**src/rtl/mcif_sched_pkg.sv**
```systemverilog
// Shared types and helpers for the MCIF four-client request scheduler.
// Client index type and the mod-4 rotation step.
package mcif_sched_pkg;

    localparam int NUM_CLT = 4;
    localparam int CLT_IDW = 2;

    typedef logic [CLT_IDW-1:0] clt_id_t;

    function automatic clt_id_t wrap_inc(clt_id_t id);
        return id + clt_id_t'(1);
    endfunction

endpackage

```
**src/rtl/mcif_rr_pick4.sv**
```systemverilog
// Rotating-priority picker: first set bit of the eligible mask,
// scanning upward from start with wrap.
module mcif_rr_pick4
    import mcif_sched_pkg::*;
(
    input  logic [NUM_CLT-1:0] eligible,
    input  clt_id_t            start,
    output clt_id_t            idx,
    output logic               found
);

    clt_id_t cand;

    // Walk from the far end back to start so the nearest hit wins.
    always_comb begin
        idx   = start;
        found = 1'b0;
        cand  = start;
        for (int k = NUM_CLT - 1; k >= 0; k--) begin
            cand = start + clt_id_t'(k);
            if (eligible[cand]) begin
                idx   = cand;
                found = 1'b1;
            end
        end
    end

endmodule

```
**src/rtl/mcif_wrr_sched4.sv**
```systemverilog
// Four-client weighted round-robin scheduler feeding the MCIF request
// port through one registered output stage with outstanding tracking.
module mcif_wrr_sched4
    import mcif_sched_pkg::*;
#(
    parameter int AW       = 32,
    parameter int LW       = 8,
    parameter int WW       = 4,
    parameter int MAX_OUTS = 8
) (
    input  logic                  clk,
    input  logic                  rst,
    input  logic [NUM_CLT*WW-1:0] cfg_weight,
    input  logic [NUM_CLT-1:0]    clt_req_valid,
    output logic [NUM_CLT-1:0]    clt_req_ready,
    input  logic [NUM_CLT*AW-1:0] clt_req_addr,
    input  logic [NUM_CLT*LW-1:0] clt_req_len,
    output logic                  mem_req_valid,
    input  logic                  mem_req_ready,
    output logic [AW-1:0]         mem_req_addr,
    output logic [LW-1:0]         mem_req_len,
    output logic [CLT_IDW-1:0]    mem_req_id,
    input  logic                  rsp_done_valid,
    input  logic [CLT_IDW-1:0]    rsp_done_id,
    output logic [NUM_CLT-1:0]    outs_full,
    output logic                  err_underflow
);

    localparam int CW = $clog2(MAX_OUTS + 1);

    logic [CW-1:0] cnt [NUM_CLT];
    logic [WW-1:0] wt [NUM_CLT];
    logic [AW-1:0] addr_v [NUM_CLT];
    logic [LW-1:0] len_v [NUM_CLT];

    logic [NUM_CLT-1:0] eligible;
    logic [NUM_CLT-1:0] inc;
    logic [NUM_CLT-1:0] dec;

    clt_id_t       cur_id;
    clt_id_t       sel;
    clt_id_t       pick_idx;
    logic [WW-1:0] credit;
    logic          pick_found;
    logic          hold;
    logic          any_elig;
    logic          load_en;
    logic          hs;

    for (genvar i = 0; i < NUM_CLT; i++) begin : g_clt
        assign wt[i]        = cfg_weight[i*WW +: WW];
        assign addr_v[i]    = clt_req_addr[i*AW +: AW];
        assign len_v[i]     = clt_req_len[i*LW +: LW];
        assign eligible[i]  = clt_req_valid[i] & (cnt[i] < CW'(MAX_OUTS));
        assign outs_full[i] = (cnt[i] == CW'(MAX_OUTS));
        assign inc[i]       = hs & (sel == clt_id_t'(i));
        assign dec[i]       = rsp_done_valid & (rsp_done_id == clt_id_t'(i));
    end

    mcif_rr_pick4 u_pick (
        .eligible (eligible),
        .start    (wrap_inc(cur_id)),
        .idx      (pick_idx),
        .found    (pick_found)
    );

    assign load_en  = !mem_req_valid | mem_req_ready;
    assign hold     = eligible[cur_id] & (credit != '0);
    assign sel      = hold ? cur_id : pick_idx;
    assign any_elig = hold | pick_found;
    assign hs       = load_en & any_elig;

    assign clt_req_ready = hs ? (NUM_CLT'(1) << sel) : '0;

    always_ff @(posedge clk) begin
        if (rst) begin
            mem_req_valid <= 1'b0;
            mem_req_addr  <= '0;
            mem_req_len   <= '0;
            mem_req_id    <= '0;
            cur_id        <= clt_id_t'(NUM_CLT - 1);
            credit        <= '0;
            err_underflow <= 1'b0;
            for (int i = 0; i < NUM_CLT; i++) cnt[i] <= '0;
        end else begin
            if (load_en) mem_req_valid <= hs;
            if (hs) begin
                mem_req_addr <= addr_v[sel];
                mem_req_len  <= len_v[sel];
                mem_req_id   <= sel;
                if (hold) begin
                    credit <= credit - WW'(1);
                end else begin
                    cur_id <= sel;
                    credit <= (wt[sel] == '0) ? '0 : wt[sel] - WW'(1);
                end
            end
            // Issue and completion on one client in a cycle cancel out.
            for (int i = 0; i < NUM_CLT; i++) begin
                if (inc[i] && !dec[i]) begin
                    cnt[i] <= cnt[i] + CW'(1);
                end else if (dec[i] && !inc[i]) begin
                    if (cnt[i] == '0) err_underflow <= 1'b1;
                    else cnt[i] <= cnt[i] - CW'(1);
                end
            end
        end
    end

endmodule

```
**config.mk**
```make
export PLATFORM = ihp-sg13g2
export DESIGN_NAME = mcif_wrr_sched4
export DESIGN_NICKNAME = d
export VERILOG_FILES = /design/src/rtl/mcif_sched_pkg.sv /design/src/rtl/mcif_rr_pick4.sv /design/src/rtl/mcif_wrr_sched4.sv
export SDC_FILE = /design/constraint.sdc
export NUM_CORES = 1
export LEC_CHECK = 0
export ABC_CLOCK_PERIOD_IN_PS = 3150
export BUFFER_PORTS_ARGS = -buffer_cell sg13g2_buf_2
export CAP_MARGIN = 20
export CORE_MARGIN = 24
export CORE_UTILIZATION = 35
export DETAILED_ROUTE_END_ITERATION = 6
export PLACE_DENSITY = 0.69
export SLEW_MARGIN = 10
export SYNTH_ARGS = -nofsm -noshare
export SYNTH_HDL_FRONTEND = slang
export SYNTH_SLANG_ARGS = --single-unit
export TNS_END_PERCENT = 20
```
**constraint.sdc**
```tcl
create_clock -name clk -period 3.15 [get_ports clk]
set_input_delay 0.7875 -clock clk [delete_from_list [all_inputs] [get_ports clk]]
set_output_delay 0.7875 -clock clk [all_outputs]
set_load 0.02 [all_outputs]
```
## Word level (Yosys, flattened, before mapping)

Memory sizes are Yosys's and may differ from the RTL's.
Index checks and enable logic that the tools add are counted.
W data, S select, Z words.

| operators by class | value |
|---|---|
| add/subtract/negate cells | 14 |
| multipliers | 0 |
| div/mod/pow operators | 0 |
| $lt $le $gt $ge | 10 |
| equality and inequality tests | 10 |
| shift operators | 1 |
| multiplexer cells | 85 |
| bitwise operators | 26 |
| reduce and logical (&&, ||, !) cells | 26 |

Operators by type and width:

| kind | count |
|---|---|
| $bmux W32 S2 | 1 |
| $mux W32 | 2 |
| $mux W1 | 55 |
| $mux W4 | 13 |
| $sub A4 B1 Y4 const B | 6 |
| $logic_not A4 Y1 | 5 |
| $add A4 B1 Y4 const B | 4 |
| $bmux W8 S2 | 1 |
| $eq A4 B4 Y1 const B | 4 |
| $lt A4 B4 Y1 const B | 4 |
| $mux W8 | 2 |
| $lt A2 B3 Y1 const B | 5 |
| $and A1 B1 Y1 | 14 |
| $bmux W1 S2 | 5 |
| $mux W2 | 5 |
| $or A1 B1 Y1 | 10 |
| $logic_not A1 Y1 | 9 |
| $bmux W4 S2 | 1 |
| $eq A2 B2 Y1 const B | 4 |
| $logic_and A1 B1 Y1 | 8 |
| $add A2 B1 Y2 const B | 2 |
| $add A2 B2 Y2 const B | 2 |
| $eq A2 B1 Y1 const B | 2 |
| $logic_not A2 Y1 | 2 |
| 6 further kinds | 6 |

| storage, ports and cells | value |
|---|---|
| register bits after elaboration | 50 |
| bits in latches | 0 |
| RAM bits | 16 |
| memory bits (read-only) | 0 |
| input port bits | 186 |
| logic and storage cells | 180 |
| memories kept | 1 |

Memories:

| memory | words | width | read ports | clocked after memory_dff | write ports | RTL line | source |
|---|---|---|---|---|---|---|---|
| cnt | 4 | 4 | 4 | 0 | 4 | mcif_wrr_sched4.sv:31 | `logic [CW-1:0] cnt [NUM_CLT];` |

## Longest topological paths before layout

Gate-level depths: netlist (run 1).

| depth | value |
|---|---|
| word-level depth | 24 |
| gate-level depth with buffers | 12 |
| depth with buffers taken out | 9 |

## Cells and area by module

From an unflattened synthesis (run 1), not the netlist that was laid out.

| second synthesis, totals | value |
|---|---|
| cell total of the unflattened synthesis | 636 |
| area total of the unflattened synthesis | 9,554.1 sq um |

Modules (own cells, without submodules):

| module | instances | cells an instance | area an instance (sq um) | sequential area each (sq um) |
|---|---|---|---|---|
| mcif_wrr_sched4 | 1 | 619 | 9,394.4 | 3,233.3 |
| mcif_rr_pick4 | 1 | 17 | 159.7 | 0.0 |

## Worst setup path after synthesis (run 1)

Ideal clock, no wire load.

| path | value |
|---|---|
| path kind | input-to-output |
| from | input clt_req_valid[3] |
| to | output clt_req_ready[0] |
| data arrival time | 1.896 ns |
| data required time | 2.362 ns |
| setup slack | 0.467 ns |
| cell stages on the path | 9 |
| path buffers | 3 |
| path through | nor2b_2 -> mux4_1 -> nand2_2 -> nand4_1 -> and2_1 -> buf_8 -> buf_16 -> buf_4 -> nor2_1 |

| on the way | value |
|---|---|
| word-level cells in the longest chain between the ends | 10 |
| elaborated cells between the ends (all ways) | 25 |
| classes of those cells | shift (1); mux (20); bitwise (4) |

Ends and longest elaborated chain:

| element | RTL line | source |
|---|---|---|
| start, declared | mcif_wrr_sched4.sv:14 | `input logic [NUM_CLT-1:0] clt_req_valid,` |
| $and A1 B1 Y1 * | mcif_wrr_sched4.sv:54 | `assign eligible[i] = clt_req_valid[i] & (cnt[i] < CW'(MAX_OUTS));` |
| $bmux W1 S2 | mcif_rr_pick4.sv:21 | `if (eligible[cand]) begin` |
| $mux W1 (implied by the code) | mcif_rr_pick4.sv:21 |  |
| $mux W2 or $mux W1 (tied branches) (4 in series) | mcif_rr_pick4.sv:21 |  |
| $mux W2 or $or A1 B1 Y1 (tied branches) | mcif_wrr_sched4.sv:69, mcif_wrr_sched4.sv:70 |  |
| $shl A1 B2 Y4 or $and A1 B1 Y1 (tied branches) | mcif_wrr_sched4.sv:73, mcif_wrr_sched4.sv:71 |  |
| $mux W4 * | mcif_wrr_sched4.sv:73 | `assign clt_req_ready = hs ? (NUM_CLT'(1) << sel) : '0;` |
| end, declared | mcif_wrr_sched4.sv:15 | `output logic [NUM_CLT-1:0] clt_req_ready,` |

Every way passes the cells marked *; elsewhere a longest branch is shown, timed or not. The select of a mux whose other input is x is not followed.

## Final worst setup path (run 1)

| path | value |
|---|---|
| from | input clt_req_valid[3] |
| to | output clt_req_ready[1] |

The elaborated chain is that of the path after synthesis.

==> results.toml, run 1 <==
[pwr]
vdd_drop_max_mv = 5.93
p_per_area_nw_per_um2 = 442
leakage_nw = 794

[layout]
layoutNonFillerInstCount = 819
final_core_util = 0.502
drive_gt1_frac = 0.321
fillers = 1374
area_delta_synth_final_pct = 40.1
nets = 993
final_cell_area_um2 = 11700
diodes = 0

[worst_setup_path]
r2r_end = "mem_req_addr[5]"
cp_common_cell = "buf_2"
r2r_cells = 11
rrSetupSlack_ns = 0.85
cpPeakStageDelay_ns = 0.31
end_kind = "output port"
critPathKind = "in -> out"
r2r-start = "cnt[0][3]"
slowest_stage = "a221oi_1"
critPathLaunchType = "input pin"
cp.required_ns = 2.36
cp_cell_sequence = "buf_2 > nor2b_2 > mux4_1 > nand2_2 > a221oi_1 > and3_1 > buf_2"
arrival_ns = 2.07
crit_fanout = 8

[timing]
fanout_violations = 1
period_needed_ns = 2.86
finalHoldViolations = 0
relSlewSlack = 0.848
finalSetupViolCount = 0
rsz0062_at_grt = "no"
clock-skew-final_ns = 0.0138
setup_slack_ns = 0.288
drv_slew = 0
worst_pin_slew_ns = 0.381
clock.fmax_ghz = 0.349
min_period_over_period = 0.909
finalSetupTns_ns = 0

[die]
nWellTaps = 0
fp.dieArea_um2 = 41000
num_rows = 40
io_pins = 238
die_w_um = 202
die_y_um = 202
core_um2 = 23300
start_util = 0.358

[hold_path]
holdCritStartpoint = "mem_req_addr[25]"
hold_depth = 2
hold_path.class = "reg -> reg"
min_to = "mem_req_addr[25]"

[placed_design]
place_hpwl_um = 20400
port_buffers = 237
dp_cells = 788
placed_cell_area_um2 = 10900
dp_slack_ns = 0.235
globalplace.congestion = 0.620

[cts]
cts_tree = "done"
cts_hold_buf = 0
htreeDepth = 4
clk_pin_slew_ns = 0.03
cts.sinks = 66
cts_made_buffers = 17
root_buffer = "buf_8"
insertion_delay_ns = 0.30
ctsResizeCount = 0
cts_setup_buffers = 0
cts_buffer_depth = 2

[synthesis]
synth_area_um2 = 8350
yosys-top-cells-count = "nand2_1 (99), dfrbpq_1 (66), a21oi_1 (60)"
synth-seq-cells = 66
ys_top_cells_by_area = "dfrbpq_1 (39%), mux4_1 (21%), nand2_1 (8.6%)"
post-synth-top-area-fraction = 0.387
ys_types = 38
synth_top_area_cell = "dfrbpq_1"
synthFlopType = "dfrbpq_1"
synth.most_common_cell = "nand2_1"
yosysWarningCount = 1
yosysSeqAreaShare = 0.387
syn_avg_cell_area_um2 = 17.4
netlist_instances = 479

[global_routing]
grt-ovfl-total = 0
grt_max_degree = 17
grt_pass1_vias = 4681
grt_pass1_wl_um = 34900
antenna_found_initial = 0
grtUsageTotal = 0.0769

[routing]
wl_per_cell_um = 29.1
drt_iter0_drc = 184
via_per_inst = 5.59
wl_um = 23800
first_pass_iters = 4
vias = 4575
drc_errors = 0
detail-route-antenna-nets = 0

[flow_run]
max_cap_viol_count = 0

[outcome]
violations = "fanout limit"
outcome = "complete, but fails checks"
kinds of logic (layout without fill, tap and decap cells):
family / count (synthesis) / in the layout / synth area share
buffers and inverters: 52 / 327 / 0.0608
xor gates and xnor gates: 9 / 9 / 0.0156
muxes: 49 / 49 / 0.216
AOI/OAI and AO/OA: 95 / 95 / 0.111
and+or+nand+nor: 207 / 207 / 0.208
DFF: 66 / 66 / 0.387
other: 1 / 66 / 0.000869
worst max-delay path: cells and delay by family:
family | cells | cell delay (ns)
AND/OR/NAND/NOR | 3 | 0.55
buffers and inverters | 2 | 0.19
AO/OA/AOI/OAI | 1 | 0.31
multiplexers | 1 | 0.24
sequential cells by signal, summed over array words and instances, names as in the netlist:
register and cells:
credit 4, cnt 16, err_underflow 1, mem_req_valid 1, cur_id 2, mem_req_id 2
mem_req_addr 32, mem_req_len 8
layout make-up:
type,count,area (um^2),share of cell area
multi-input combinational,360,4600,0.394
sequential,66,3230,0.276
timing repair buffer,283,2490,0.213
clock buffer,17,749,0.0641
tie,66,479,0.0409
clock inverter,14,76.2,0.00651
inverter,13,70.8,0.00605
stage by stage:
step	total power, mW	hold WS, ns
finish	5.17	0.293
global route	5.44	0.310
CTS	5.21	0.296
detailed placement	4.09	0.287
global placement	4.06	0.285
floorplan	3.64	0.264
power by group:
| group | switching, mW | total [mW] | internal [mW] |
|---|---|---|---|
| logic | 1.10 | 2.46 | 1.36 |
| clock network | 0.320 | 1.09 | 0.773 |
| registers | 0.113 | 1.61 | 1.50 |
| total | 1.53 | 5.17 | 3.63 |
worst max path at each step:
stage,from,depth (start not counted),slack [ns],to
after floorplan,clt_req_valid[3],9,0.47,clt_req_ready[0]
after global placement,clt_req_valid[3],12,0.31,mem_req_addr[12]
after detailed placement,clt_req_valid[3],12,0.23,mem_req_addr[12]
after CTS,clt_req_valid[3],7,0.31,clt_req_ready[1]
after global routing,clt_req_valid[0],7,0.20,clt_req_ready[1]
final,clt_req_valid[3],7,0.29,clt_req_ready[1]
layer usage:
metal,vias to the layer above,wire length (um),global-route usage
Metal5,-,0,0
Metal2,2079,13000,0.191
Metal1,2418,-,-
Metal4,0,504,0
Metal3,78,10400,0.123
cells in the final DEF (no fill, tap or decap), types with 3 or more instances in the layout:
master / n
a21o_1: 4
nor3_1: 18
nand3b_1: 3
buf_16: 16
tiehi: 66
mux4_1: 46
a22oi_1: 6
and2_1: 6
a21oi_1: 60
nand3_1: 6
a221oi_1: 8
dfrbpq_1: 66
nand2_1: 99
nor2_1: 32
and3_1: 4
mux2_1: 3
nand2b_1: 12
buf_1: 45
xnor2_1: 5
o21ai_1: 17
buf_2: 238
inv_1: 27
or3_1: 4
xor2_1: 4
nor2b_1: 8
(Power assumes the default switching activity.)
==> run 2: changes to the inputs <==
- MAX_ROUTING_LAYER: default -> Metal4
- PLACE_DENSITY: 0.69 -> default
- PLACE_DENSITY_LB_ADDON: default -> 0.3
==> results.toml, run 2 (synthesized netlist as in run 1, its figures left out) <==
[outcome]
outcome = "complete, but fails checks"
violations = "fanout limit"

[global_routing]
grt_pass1_wl_um = 35600
antenna_found_initial = 0
grt_pass1_vias = 4784
grtUsageTotal = 0.107
grt-ovfl-total = 0
grt_max_degree = 17

[cts]
cts_made_buffers = 17
ctsResizeCount = 0
root_buffer = "buf_8"
clk_pin_slew_ns = 0.03
cts_buffer_depth = 2
cts_tree = "done"
cts.sinks = 66
insertion_delay_ns = 0.29
cts_hold_buf = 0
cts_setup_buffers = 0
htreeDepth = 4

[worst_setup_path]
r2r-start = "cnt[0][3]"
r2r_end = "mem_req_addr[10]"
cpPeakStageDelay_ns = 0.28
critPathLaunchType = "input pin"
crit_family = "simple AND/OR/NAND/NOR gates"
r2r_cells = 11
arrival_ns = 2.02
slowest_stage = "a221oi_1"
cp_common_cell = "buf_2"
crit_buf_inv = 2
crit_fanout = 8
cp.required_ns = 2.36
worstSetupEndpoint = "clt_req_ready[1]"
rrSetupSlack_ns = 0.81
startpoint = "clt_req_valid[3]"
cp_cell_sequence = "buf_2 > nor2b_2 > mux4_1 > nand2_2 > a221oi_1 > and3_1 > buf_2"
end_kind = "output port"
crit_cells = 7
critPathKind = "in -> out"

[routing]
via_per_inst = 5.50
drc_errors = 0
metal4WireLength_um = 405
vias = 4460
wl_per_cell_um = 29.8
wl_metal3_um = 10700
drt_iter0_drc = 164
wl_um = 24100
wl_metal2_um = 13000
detail-route-antenna-nets = 0
first_pass_iters = 4

[layout]
nets = 985
fillers = 1375
seq_area_um2 = 3230
final_cell_mix = "buf_2 (241), nand2_1 (99), dfrbpq_1 (66), tiehi (66), a21oi_1 (60)"
largest-register = "mem_req_addr"
final_common_cell = "buf_2"
area_delta_synth_final_pct = 39.4
multiInputGateArea_um2 = 4600
diodes = 0
drive_gt1_frac = 0.328
top_regs = "mem_req_addr x32, cnt x16, mem_req_len x8"
largest_reg_flops = 32
final_core_util = 0.500

[pwr]
p_per_area_nw_per_um2 = 443
vdd_drop_max_mv = 4.70
leakage_nw = 800

[timing]
period_needed_ns = 2.81
fanout_violations = 1
worst_pin_slew_ns = 0.386
relSlewSlack = 0.846
clock.fmax_ghz = 0.356
clock-skew-final_ns = 0.00406
min_period_over_period = 0.891
finalSetupViolCount = 0
rsz0062_at_grt = "no"
finalSetupTns_ns = 0
drv_slew = 0
finalHoldViolations = 0

[flow_run]
max_cap_viol_count = 0

[hold_path]
hold_path.class = "reg -> reg"

[die]
die_w_um = 202
nWellTaps = 0
core_um2 = 23300
die_y_um = 202
fp.dieArea_um2 = 41000
io_pins = 238
start_util = 0.358
num_rows = 40

[placed_design]
place_hpwl_um = 20800
globalplace.congestion = 0.820
port_buffers = 237
## run 2: worst min-delay path by stage
stage,from,cells past startpoint,slack [ns],to
after floorplan,credit[3],2,0.26,credit[3]
after global placement,mem_req_addr[1],2,0.28,mem_req_addr[1]
after detailed placement,credit[3],2,0.29,credit[3]
after CTS,mem_req_addr[1],2,0.30,mem_req_addr[1]
after global routing,mem_req_addr[1],2,0.31,mem_req_addr[1]
final,mem_req_addr[29],2,0.29,mem_req_addr[29]
## run 2: final cells by class
type | count | share of cell area
sequential | 66 | 0.278
timing repair buffer | 275 | 0.209
inverter | 13 | 0.00608
clock buffer | 17 | 0.0644
tie | 66 | 0.0411
clock inverter | 14 | 0.00654
multi-input combinational | 360 | 0.395
## run 2: routing by layer
metal	up-vias	track usage	share of wire
Metal1	2404	-	-
Metal2	1982	0.189	0.54
Metal3	74	0.126	0.44
Metal4	0	0.00191	0.017
Metal5	-	-	0
## run 2: per-stage QoR
step | instances | setup WS, ns | instance area (um^2) | power [mW] | hold slack [ns]
6_report | 811 | 0.342 | 11600 | 5.16 | 0.294
5_1_grt | 811 | 0.210 | 11600 | 5.44 | 0.314
4_1_cts | 811 | 0.322 | 11600 | 5.20 | 0.298
3_5_place_dp | 780 | 0.211 | 10800 | 4.09 | 0.285
3_3_place_gp | 780 | 0.318 | 10800 | 4.04 | 0.284
2_1_floorplan | 544 | 0.467 | 8820 | 3.64 | 0.264
## run 2: report_power, final
| part | switching (mW) | internal, mW | total [mW] |
|---|---|---|---|
| registers | 0.114 | 1.50 | 1.61 |
| logic | 1.11 | 1.36 | 2.46 |
| clock network | 0.314 | 0.772 | 1.09 |
| total | 1.53 | 3.63 | 5.16 |
## run 2: worst min-delay path, cell delays in order, from the launching register on
cell	delay [ns]
dfrbpq_1	0.17
nand2_1	0.03
a21oi_1	0.05
==> run 3: changes to the inputs <==
- CORE_MARGIN: 24 -> 20
==> results.toml, run 3 (synthesized netlist as in run 1, its figures left out) <==
[layout]
top_regs = "mem_req_addr x32, cnt x16, mem_req_len x8"
final_common_cell = "buf_2"
largest-register = "mem_req_addr"
diodes = 0
final_cell_mix = "buf_2 (239), nand2_1 (99), dfrbpq_1 (66), tiehi (66), a21oi_1 (60)"
drive_gt1_frac = 0.324
nets = 988
largest_reg_flops = 32
area_delta_synth_final_pct = 39.6

[timing]
setup_slack_ns = 0.320
period_needed_ns = 2.83
finalSetupViolCount = 0
relSlewSlack = 0.842
rsz0062_at_grt = "no"
clock-skew-final_ns = 0.00494
finalSetupTns_ns = 0
drv_slew = 0
min_period_over_period = 0.898
fanout_violations = 1
worst_pin_slew_ns = 0.397
clock.fmax_ghz = 0.353
finalHoldViolations = 0

[routing]
drt_iter0_drc = 236
wl_metal2_um = 13000
wl_per_cell_um = 29.2
wl_metal3_um = 10200
via_per_inst = 5.60
vias = 4560
metal4WireLength_um = 485
drc_errors = 0
first_pass_iters = 4
detail-route-antenna-nets = 0
wl_um = 23700

[cts]
insertion_delay_ns = 0.30
root_buffer = "buf_8"
cts_hold_buf = 0
cts_tree = "done"
cts_made_buffers = 17
cts_setup_buffers = 0
ctsResizeCount = 0
clk_pin_slew_ns = 0.03
cts.sinks = 66
htreeDepth = 4
cts_buffer_depth = 2

[die]
die_y_um = 194
io_pins = 238
nWellTaps = 0
num_rows = 40
start_util = 0.358
die_w_um = 194
core_um2 = 23300
fp.dieArea_um2 = 37800

[pwr]
leakage_nw = 795
vdd_drop_max_mv = 5.04
p_per_area_nw_per_um2 = 444

[global_routing]
antenna_found_initial = 0
grt_max_degree = 17
grt-ovfl-total = 0
grt_pass1_wl_um = 35500
grtUsageTotal = 0.116
grt_pass1_vias = 4877

[placed_design]
port_buffers = 237
globalplace.congestion = 0.798
place_hpwl_um = 20200
dp_slack_ns = 0.219

[worst_setup_path]
cp.required_ns = 2.36
critPathLaunchType = "input pin"
end_kind = "output port"
slowest_stage = "mux4_1"
arrival_ns = 2.04
cpPeakStageDelay_ns = 0.25
crit_fanout = 8
cp_cell_sequence = "buf_2 > nor2b_2 > mux4_1 > nand2_2 > a22oi_1 > nand2_1 > nor2_1 > buf_2"
critPathKind = "in -> out"
cp_common_cell = "buf_2"

[outcome]
outcome = "complete, but fails checks"
violations = "fanout limit"

[hold_path]
hold_path.class = "reg -> reg"

[flow_run]
max_cap_viol_count = 0
[run 3: cell count changes in the layout (fill, tap and decap cells not counted)]
cell / previous run / this run
buf_1: 34 / 39
buf_2: 241 / 239
[run 3: path summary, 6_finish.rpt]
| check | start | end | slack (ns) | cells past startpoint |
|---|---|---|---|---|
| worst max-delay path | clt_req_valid[3] | clt_req_ready[0] | 0.32 | 8 |
| worst min-delay path | mem_req_addr[29] | mem_req_addr[29] | 0.29 | 2 |
| worst max register to register | cnt[3][3] | mem_req_addr[23] | 0.87 | 10 |
| worst min register to register | mem_req_addr[29] | mem_req_addr[29] | 0.29 | 2 |
[run 3: final cells by class]
cell class / count / area (um^2)
timing repair buffer: 278 / 2450
multi-input combinational: 360 / 4600
tie: 66 / 479
inverter: 13 / 70.8
clock buffer: 17 / 749
fill: 1394 / 11600
sequential: 66 / 3230
clock inverter: 14 / 76.2
[run 3: report_power, final]
group / internal [mW] / switching [mW] / total (mW)
sequential: 1.50 / 0.114 / 1.61
clock: 0.772 / 0.318 / 1.09
combinational: 1.36 / 1.12 / 2.48
total: 3.63 / 1.55 / 5.18
[run 3: critical path: cells and delay by family]
family                 cells  cell delay (ns)
multiplexers               1             0.25
AO/OA/AOI/OAI              1             0.22
AND/OR/NAND/NOR            4             0.60
buffers and inverters      2             0.18
[run 3: stage by stage]
stage	hold WS (ns)	std cells	instance area (um^2)	total power, mW	utilization
final	0.293	814	11700	5.18	0.501
after global routing	0.312	814	11700	5.44	0.501
after CTS	0.298	814	11700	5.22	0.501
after detailed placement	0.289	783	10800	4.10	0.465
after global placement	0.286	783	10800	4.05	0.465
after floorplan	0.264	544	8820	3.64	-
[run 3: metal layers]
layer   vias to the layer above  part of all wire  global-route usage
Metal2                     2071              0.55               0.211
Metal5                        -                 0                   -
Metal4                        0             0.020            0.000583
Metal1                     2408                 -                   -
Metal3                       81              0.43               0.130
